===== src/rtl/uart_cmd_responder_if.sv =====
// Bundles the UART byte handshake and memory bus seen by the command responder.
// master = responder side, slave = UART pair / memory side.
interface uart_cmd_responder_if #(
    parameter int ADDR_W = 16
);
    logic [7:0]        rx_data;
    logic              rx_valid;
    logic [7:0]        tx_byte;
    logic              tx_start;
    logic              tx_busy;
    logic              mem_req;
    logic              mem_we;
    logic [ADDR_W-1:0] mem_addr;
    logic [7:0]        mem_wdata;
    logic [7:0]        mem_rdata;
    logic              mem_ack;
    logic              frame_err;
    logic [7:0]        drop_cnt;

    modport master (
        input  rx_data, rx_valid, tx_busy, mem_rdata, mem_ack,
        output tx_byte, tx_start, mem_req, mem_we, mem_addr, mem_wdata, frame_err, drop_cnt
    );

    modport slave (
        output rx_data, rx_valid, tx_busy, mem_rdata, mem_ack,
        input  tx_byte, tx_start, mem_req, mem_we, mem_addr, mem_wdata, frame_err, drop_cnt
    );
endinterface


===== src/rtl/uart_cmd_responder.sv =====
// Host command responder: decodes READ/WRITE byte frames from the UART receiver,
// performs a single memory access and returns the reply through the UART transmitter.
module uart_cmd_responder #(
    parameter int ADDR_W       = 16,
    parameter int TIMEOUT_CLKS = 43400
) (
    input  logic                 clk,
    input  logic                 rst,
    uart_cmd_responder_if.master bus
);
    localparam logic [7:0] CMD_RD  = 8'h52;
    localparam logic [7:0] CMD_WR  = 8'h57;
    localparam logic [7:0] RSP_ACK = 8'h41;
    localparam logic [7:0] RSP_NAK = 8'h4E;
    localparam int         TW      = $clog2(TIMEOUT_CLKS + 1);

    typedef enum logic [2:0] {
        IDLE, ADDR_HI, ADDR_LO, WDATA, MEM, TX_START, TX_WAIT_HI, TX_WAIT_LO
    } state_t;

    state_t            state_reg, state_next;
    logic [7:0]        addr_hi_reg, addr_hi_next;
    logic [ADDR_W-1:0] mem_addr_reg, mem_addr_next;
    logic [7:0]        mem_wdata_reg, mem_wdata_next;
    logic              mem_we_reg, mem_we_next;
    logic              mem_req_reg, mem_req_next;
    logic [7:0]        tx_byte_reg, tx_byte_next;
    logic [7:0]        reply_hi_reg, reply_hi_next;
    logic              more_reg, more_next;
    logic              frame_err_reg, frame_err_next;
    logic [7:0]        drop_cnt_reg, drop_cnt_next;
    logic [TW-1:0]     timer_reg, timer_next;
    logic [15:0]       full_addr;

    assign full_addr = {addr_hi_reg, bus.rx_data};

    always_ff @(posedge clk) begin
        if (rst) begin
            state_reg     <= IDLE;
            addr_hi_reg   <= '0;
            mem_addr_reg  <= '0;
            mem_wdata_reg <= '0;
            mem_we_reg    <= 1'b0;
            mem_req_reg   <= 1'b0;
            tx_byte_reg   <= '0;
            reply_hi_reg  <= '0;
            more_reg      <= 1'b0;
            frame_err_reg <= 1'b0;
            drop_cnt_reg  <= '0;
            timer_reg     <= '0;
        end else begin
            state_reg     <= state_next;
            addr_hi_reg   <= addr_hi_next;
            mem_addr_reg  <= mem_addr_next;
            mem_wdata_reg <= mem_wdata_next;
            mem_we_reg    <= mem_we_next;
            mem_req_reg   <= mem_req_next;
            tx_byte_reg   <= tx_byte_next;
            reply_hi_reg  <= reply_hi_next;
            more_reg      <= more_next;
            frame_err_reg <= frame_err_next;
            drop_cnt_reg  <= drop_cnt_next;
            timer_reg     <= timer_next;
        end
    end

    always_comb begin
        state_next     = state_reg;
        addr_hi_next   = addr_hi_reg;
        mem_addr_next  = mem_addr_reg;
        mem_wdata_next = mem_wdata_reg;
        mem_we_next    = mem_we_reg;
        mem_req_next   = mem_req_reg;
        tx_byte_next   = tx_byte_reg;
        reply_hi_next  = reply_hi_reg;
        more_next      = more_reg;
        frame_err_next = 1'b0;
        drop_cnt_next  = drop_cnt_reg;
        timer_next     = timer_reg;

        // Bytes arriving while busy with memory or the reply are overruns.
        if (bus.rx_valid && (state_reg == MEM || state_reg == TX_START ||
                             state_reg == TX_WAIT_HI || state_reg == TX_WAIT_LO)) begin
            if (drop_cnt_reg != 8'hFF) begin
                drop_cnt_next = drop_cnt_reg + 8'd1;
            end
        end

        case (state_reg)
            IDLE: begin
                if (bus.rx_valid) begin
                    timer_next = '0;
                    if (bus.rx_data == CMD_RD || bus.rx_data == CMD_WR) begin
                        mem_we_next = (bus.rx_data == CMD_WR);
                        state_next  = ADDR_HI;
                    end else begin
                        tx_byte_next   = RSP_NAK;
                        more_next      = 1'b0;
                        frame_err_next = 1'b1;
                        state_next     = TX_START;
                    end
                end
            end
            ADDR_HI, ADDR_LO, WDATA: begin
                // A byte in the expiry cycle wins over the timeout.
                if (bus.rx_valid) begin
                    timer_next = '0;
                    if (state_reg == ADDR_HI) begin
                        addr_hi_next = bus.rx_data;
                        state_next   = ADDR_LO;
                    end else if (state_reg == ADDR_LO) begin
                        mem_addr_next = full_addr[ADDR_W-1:0];
                        if (mem_we_reg) begin
                            state_next = WDATA;
                        end else begin
                            mem_req_next = 1'b1;
                            state_next   = MEM;
                        end
                    end else begin
                        mem_wdata_next = bus.rx_data;
                        mem_req_next   = 1'b1;
                        state_next     = MEM;
                    end
                end else if (timer_reg == TW'(TIMEOUT_CLKS - 1)) begin
                    frame_err_next = 1'b1;
                    state_next     = IDLE;
                end else begin
                    timer_next = timer_reg + TW'(1);
                end
            end
            MEM: begin
                if (bus.mem_ack) begin
                    mem_req_next  = 1'b0;
                    reply_hi_next = bus.mem_rdata;
                    more_next     = !mem_we_reg;
                    tx_byte_next  = RSP_ACK;
                    state_next    = TX_START;
                end
            end
            TX_START: begin
                if (!bus.tx_busy) begin
                    state_next = TX_WAIT_HI;
                end
            end
            TX_WAIT_HI: begin
                if (bus.tx_busy) begin
                    state_next = TX_WAIT_LO;
                end
            end
            TX_WAIT_LO: begin
                if (!bus.tx_busy) begin
                    if (more_reg) begin
                        more_next    = 1'b0;
                        tx_byte_next = reply_hi_reg;
                        state_next   = TX_START;
                    end else begin
                        state_next = IDLE;
                    end
                end
            end
            default: state_next = IDLE;
        endcase
    end

    // tx_start is decoded from state so the first reply byte goes out the clock after mem_ack.
    assign bus.tx_start  = (state_reg == TX_START) && !bus.tx_busy;
    assign bus.tx_byte   = tx_byte_reg;
    assign bus.mem_req   = mem_req_reg;
    assign bus.mem_we    = mem_we_reg;
    assign bus.mem_addr  = mem_addr_reg;
    assign bus.mem_wdata = mem_wdata_reg;
    assign bus.frame_err = frame_err_reg;
    assign bus.drop_cnt  = drop_cnt_reg;
endmodule


===== src/flat_wrapper.sv =====
// flat-port wrapper written by rule: the top's interface ports become plain ports
module uart_cmd_responder_flat 
#(
    parameter int ADDR_W       = 16,
    parameter int TIMEOUT_CLKS = 43400
)
  (clk, rst, bus_rx_data, bus_rx_valid, bus_tx_busy, bus_mem_rdata, bus_mem_ack, bus_tx_byte, bus_tx_start, bus_mem_req, bus_mem_we, bus_mem_addr, bus_mem_wdata, bus_frame_err, bus_drop_cnt);
  uart_cmd_responder_if #(.ADDR_W(ADDR_W)) bus_i ();
  input  logic clk;
  input  logic rst;
  input wire logic [$bits(bus_i.rx_data)-1:0] bus_rx_data;
  input wire logic [$bits(bus_i.rx_valid)-1:0] bus_rx_valid;
  input wire logic [$bits(bus_i.tx_busy)-1:0] bus_tx_busy;
  input wire logic [$bits(bus_i.mem_rdata)-1:0] bus_mem_rdata;
  input wire logic [$bits(bus_i.mem_ack)-1:0] bus_mem_ack;
  output wire logic [$bits(bus_i.tx_byte)-1:0] bus_tx_byte;
  output wire logic [$bits(bus_i.tx_start)-1:0] bus_tx_start;
  output wire logic [$bits(bus_i.mem_req)-1:0] bus_mem_req;
  output wire logic [$bits(bus_i.mem_we)-1:0] bus_mem_we;
  output wire logic [$bits(bus_i.mem_addr)-1:0] bus_mem_addr;
  output wire logic [$bits(bus_i.mem_wdata)-1:0] bus_mem_wdata;
  output wire logic [$bits(bus_i.frame_err)-1:0] bus_frame_err;
  output wire logic [$bits(bus_i.drop_cnt)-1:0] bus_drop_cnt;
  assign bus_i.rx_data = bus_rx_data;
  assign bus_i.rx_valid = bus_rx_valid;
  assign bus_i.tx_busy = bus_tx_busy;
  assign bus_i.mem_rdata = bus_mem_rdata;
  assign bus_i.mem_ack = bus_mem_ack;
  assign bus_tx_byte = bus_i.tx_byte;
  assign bus_tx_start = bus_i.tx_start;
  assign bus_mem_req = bus_i.mem_req;
  assign bus_mem_we = bus_i.mem_we;
  assign bus_mem_addr = bus_i.mem_addr;
  assign bus_mem_wdata = bus_i.mem_wdata;
  assign bus_frame_err = bus_i.frame_err;
  assign bus_drop_cnt = bus_i.drop_cnt;
  uart_cmd_responder #(.ADDR_W(ADDR_W), .TIMEOUT_CLKS(TIMEOUT_CLKS)) u_core (.clk(clk), .rst(rst), .bus(bus_i));
endmodule

===== config.mk =====
export PLATFORM = asap7
export DESIGN_NAME = uart_cmd_responder_flat
export DESIGN_NICKNAME = d
export VERILOG_FILES = /design/src/rtl/uart_cmd_responder_if.sv /design/src/rtl/uart_cmd_responder.sv /design/src/flat_wrapper.sv
export SDC_FILE = /design/constraint.sdc
export NUM_CORES = 1
export LEC_CHECK = 0
export BUFFER_PORTS_ARGS = -buffer_cell BUFx2_ASAP7_75t_R
export CAP_MARGIN = 5
export CORE_MARGIN = 2
export CORE_UTILIZATION = 52
export CORNER = BC
export DETAILED_ROUTE_END_ITERATION = 10
export GPL_TIMING_DRIVEN = 0
export PLACE_DENSITY = 0.83
export SYNTH_ARGS = -nofsm -noshare
export SYNTH_HDL_FRONTEND = slang
export SYNTH_SLANG_ARGS = --single-unit
export TNS_END_PERCENT = 30

===== constraint.sdc =====
# times in ps, capacitances in fF
create_clock -name clk -period 215 [get_ports clk]
set_input_delay 53.75 -clock clk [delete_from_list [all_inputs] [get_ports clk]]
set_output_delay 53.75 -clock clk [all_outputs]
set_load 5 [all_outputs]

==> results by group <==
Status
  – Status: complete, no violations

STA
  – Max_slew headroom: 81.5%
  – Fmax: 4.65 GHz
  – Max-slew violation count: 0
  – Final Hold Vio Count: 0
  – Final worst setup slack: 0.153 ps
  – Worst Skew: 4.10 ps
  – Worst hold slack: 23.0 ps
  – Final Cycle Share: 99.9%
  – Tightest Pin Transition: 59.3 ps
  – Final min period: 215 ps
  – Setup Viol. Count Final: 0
  – Setup_tns: 0 ps
  – RSZ-0062 raised after global routing: true

Cells and area
  – Ant. Diodes: 0
  – Number of fill cells in the layout: 518
  – Layout cell share with drive strength beyond 1: 41.7%
  – Fin nets: 562
  – Fin area: 67.2 um2
  – Area Overhead vs Synth: 20.1%

Min path
  – Hold Path Class: input port to register

Logic synthesis
  – Mapped Nets: 460
  – Syn Inst Count: 439
  – Synth unique cells: 35
  – Ys flop type: DFFHQNx1
  – Synth warn: 1
  – Register area share after synthesis: 41.2%
  – Synthesis-stage register bit count: 79
  – Synth Area per Inst: 0.127 um2
  – Post-Syn Area: 55.9 um2
  – Share of flip-flops with an asynchronous set or reset: 0%

Detailed routing
  – Initial DRC count: 109
  – Wire per inst: 1.95 um
  – Vias/cell: 6.97
  – # DRC: 0
  – First drt pass iteration count: 4
  – Antenna Nets Post-Route: 0
  – Post-Route WL: 1210 um
  – DR vias: 4313

GRT
  – First-pass GRT wire length: 1830 um
  – Total gr overflow: 0
  – Vias in the first global route: 3766
  – Total GRT Usage: 6.67%
  – Largest net degree at the start of global routing: 13

Floorplan
  – Core area: 103 um2
  – Row count: 37
  – Die Ht: 14.4 um
  – Starting Density: 54.3%
  – DIE AREA: 207 um2
  – Top Ports: 65
  – Die Wd: 14.4 um

Clock tree
  – Clock tree from TritonCTS: done
  – Clock buffer depth: 2
  – Clock transition at path regs: 29 ps
  – H-tree level count: 3
  – Clock Latency Late Sink: 48 ps
  – CTS root buffer: BUFx2
  – Total CTS buffers: 9
  – Clock sink count: 79

Worst setup path
  – Worst EP required: 266 ps
  – FF-to-FF setup slack: 0.2 ps
  – Crit path DAT: 266 ps
  – CP peak stage delay: 49 ps
  – Top Family by Delay on Critical Path: compound AO/OA/AOI/OAI gates
  – Crit Path Class: register to register
  – Crit path max fanout: 8
  – Crit path launch type: register
  – Critical-path top delay cell: DFFHQNx1
  – Critical-path cell list: BUFx3 > AND2x2 > OR3x1 > BUFx3 > OA211x2 > BUFx6f > OA211x2 > OA21x2
  – Element type at the critical path end: register
  – WP buf/inv: 3

Power
  – Internal: 0.00112 W
  – PwrDens: 25900 nW/um2
  – Seq pwr share: 40.9%
  – VDD IR-drop max: 10.1 mV
  – Combinational Power Share: 42.1%
  – Leak pwr: 44.3 nW
  – Sw power: 0.000623 W
  – Clk pwr share: 17.0%
  – Switching share of power: 35.8%
  – Tot Pwr: 0.00174 W

Run
  – # Max-Cap Violations: 0

Placed design
  – Dpl ws: -10.0 ps
  – Placed Area: 62.7 um2
  – HPWL Detailed: 849 um
  – I/O Buffers: 63
  – Routability cong.: 0.574
## per-stage QoR
stage | utilization [%] | instances
2_1_floorplan | - | 439
3_3_place_gp | 60.9 | 576
3_5_place_dp | 60.9 | 576
4_1_cts | 63.1 | 599
5_1_grt | 65.2 | 619
6_report | 65.2 | 619
## metal layers
| layer | wire length (um) | global-route usage (%) |
|---|---|---|
| M2 | 458 | 15.1 |
| M3 | 576 | 12.4 |
| M4 | 134 | 3.00 |
| M5 | 37 | 2.27 |
| M6 | 0 | 0 |
| M7 | 0 | 0 |
## kinds of logic (layout without fill, tap and decap cells)
logic type	count (synthesis)	in the layout	synth area share, %
flops	79	79	41.2
simple gates	143	143	24.4
compound gates	116	116	23.5
xor+xnor	4	4	1.15
buf+inv	97	203	9.75
## Yosys cell counts (2+ instances only)
library cell   n  area [um2]
AO32x1         3       0.350
OA211x2       54        6.30
AND5x1         2       0.233
AND3x1        14        1.22
OR2x2          2       0.175
OR3x1         22        1.92
DFFHQNx1      79        23.0
INVx1         66        2.89
NAND2x1       55        4.81
AOI21x1        7       0.816
AO21x1        19        1.66
AND4x1         8       0.816
OR4x1          5       0.510
BUFx3          5       0.437
NOR3x1         2       0.321
OR5x1          4       0.467
BUFx2         21        1.53
XNOR2x2        3       0.481
NOR2x1        17        1.49
AOI22x1        2       0.292
BUFx6f         3       0.437
AOI211x1       4       0.700
OA21x2        10        1.02
OAI21x1       15        1.75
NAND3x1        3       0.481
AND2x2         5       0.437
## cell usage in the layout, fill, tap and decap left out, drive strengths merged, types with 4 or more instances in the layout
| master | count |
|---|---|
| OAI21 | 15 |
| AND2 | 5 |
| AND3 | 15 |
| BUF | 133 |
| NOR2 | 17 |
| DFFHQN | 79 |
| NAND2 | 55 |
| OR5 | 4 |
| OR4 | 5 |
| OA21 | 10 |
| INV | 70 |
| AND4 | 8 |
| AOI211 | 4 |
| OR3 | 23 |
| OA211 | 54 |
| AO21 | 20 |
| AOI21 | 7 |
## path summary, 6_finish.rpt
path / from / end / depth (start not counted)
max: u_core.state_reg[0]$_SDFFE_PP0P_ / u_core.state_reg[1]$_SDFFE_PP0P_ / 8
min: bus_mem_rdata[6] / u_core.reply_hi_reg[6]$_SDFFE_PP0P_ / 2
max reg2reg: u_core.state_reg[0]$_SDFFE_PP0P_ / u_core.state_reg[1]$_SDFFE_PP0P_ / 8
min reg2reg: u_core.bus.drop_cnt[4]$_SDFFE_PP0P_ / u_core.bus.drop_cnt[4]$_SDFFE_PP0P_ / 1
## layout make-up
cell class | count | area, um2 | area share, %
multi-input combinational | 263 | 27.9 | 41.5
sequential | 79 | 23.1 | 34.4
timing repair buffer | 91 | 7.10 | 10.6
inverter | 67 | 3.02 | 4.49
buffer | 30 | 2.70 | 4.01
tap | 74 | 2.16 | 3.21
clock buffer | 12 | 1.04 | 1.54
clock inverter | 3 | 0.219 | 0.325
## power groups by stage
stage / clock, W / combinational (W) / sequential [W]
after floorplan: 0 / 0.000536 / 0.000731
after global placement: 0 / 0.000620 / 0.000735
after detailed placement: 0 / 0.000626 / 0.000736
after CTS: 0.000299 / 0.000662 / 0.000712
after global routing: 0.000315 / 0.000756 / 0.000715
final: 0.000296 / 0.000732 / 0.000711
## what timing repair did
| action | in CTS | in global routing |
|---|---|---|
| resized for setup | 10 | 9 |
| setup buffers | 8 | 19 |
| endpoints found under the setup margin | 12 | 10 |
| hold buffers | 0 | 0 |
| gates cloned | 0 | 1 |
| pin swaps | 4 | 4 |
Note: power is estimated with default switching activity, not from simulation.
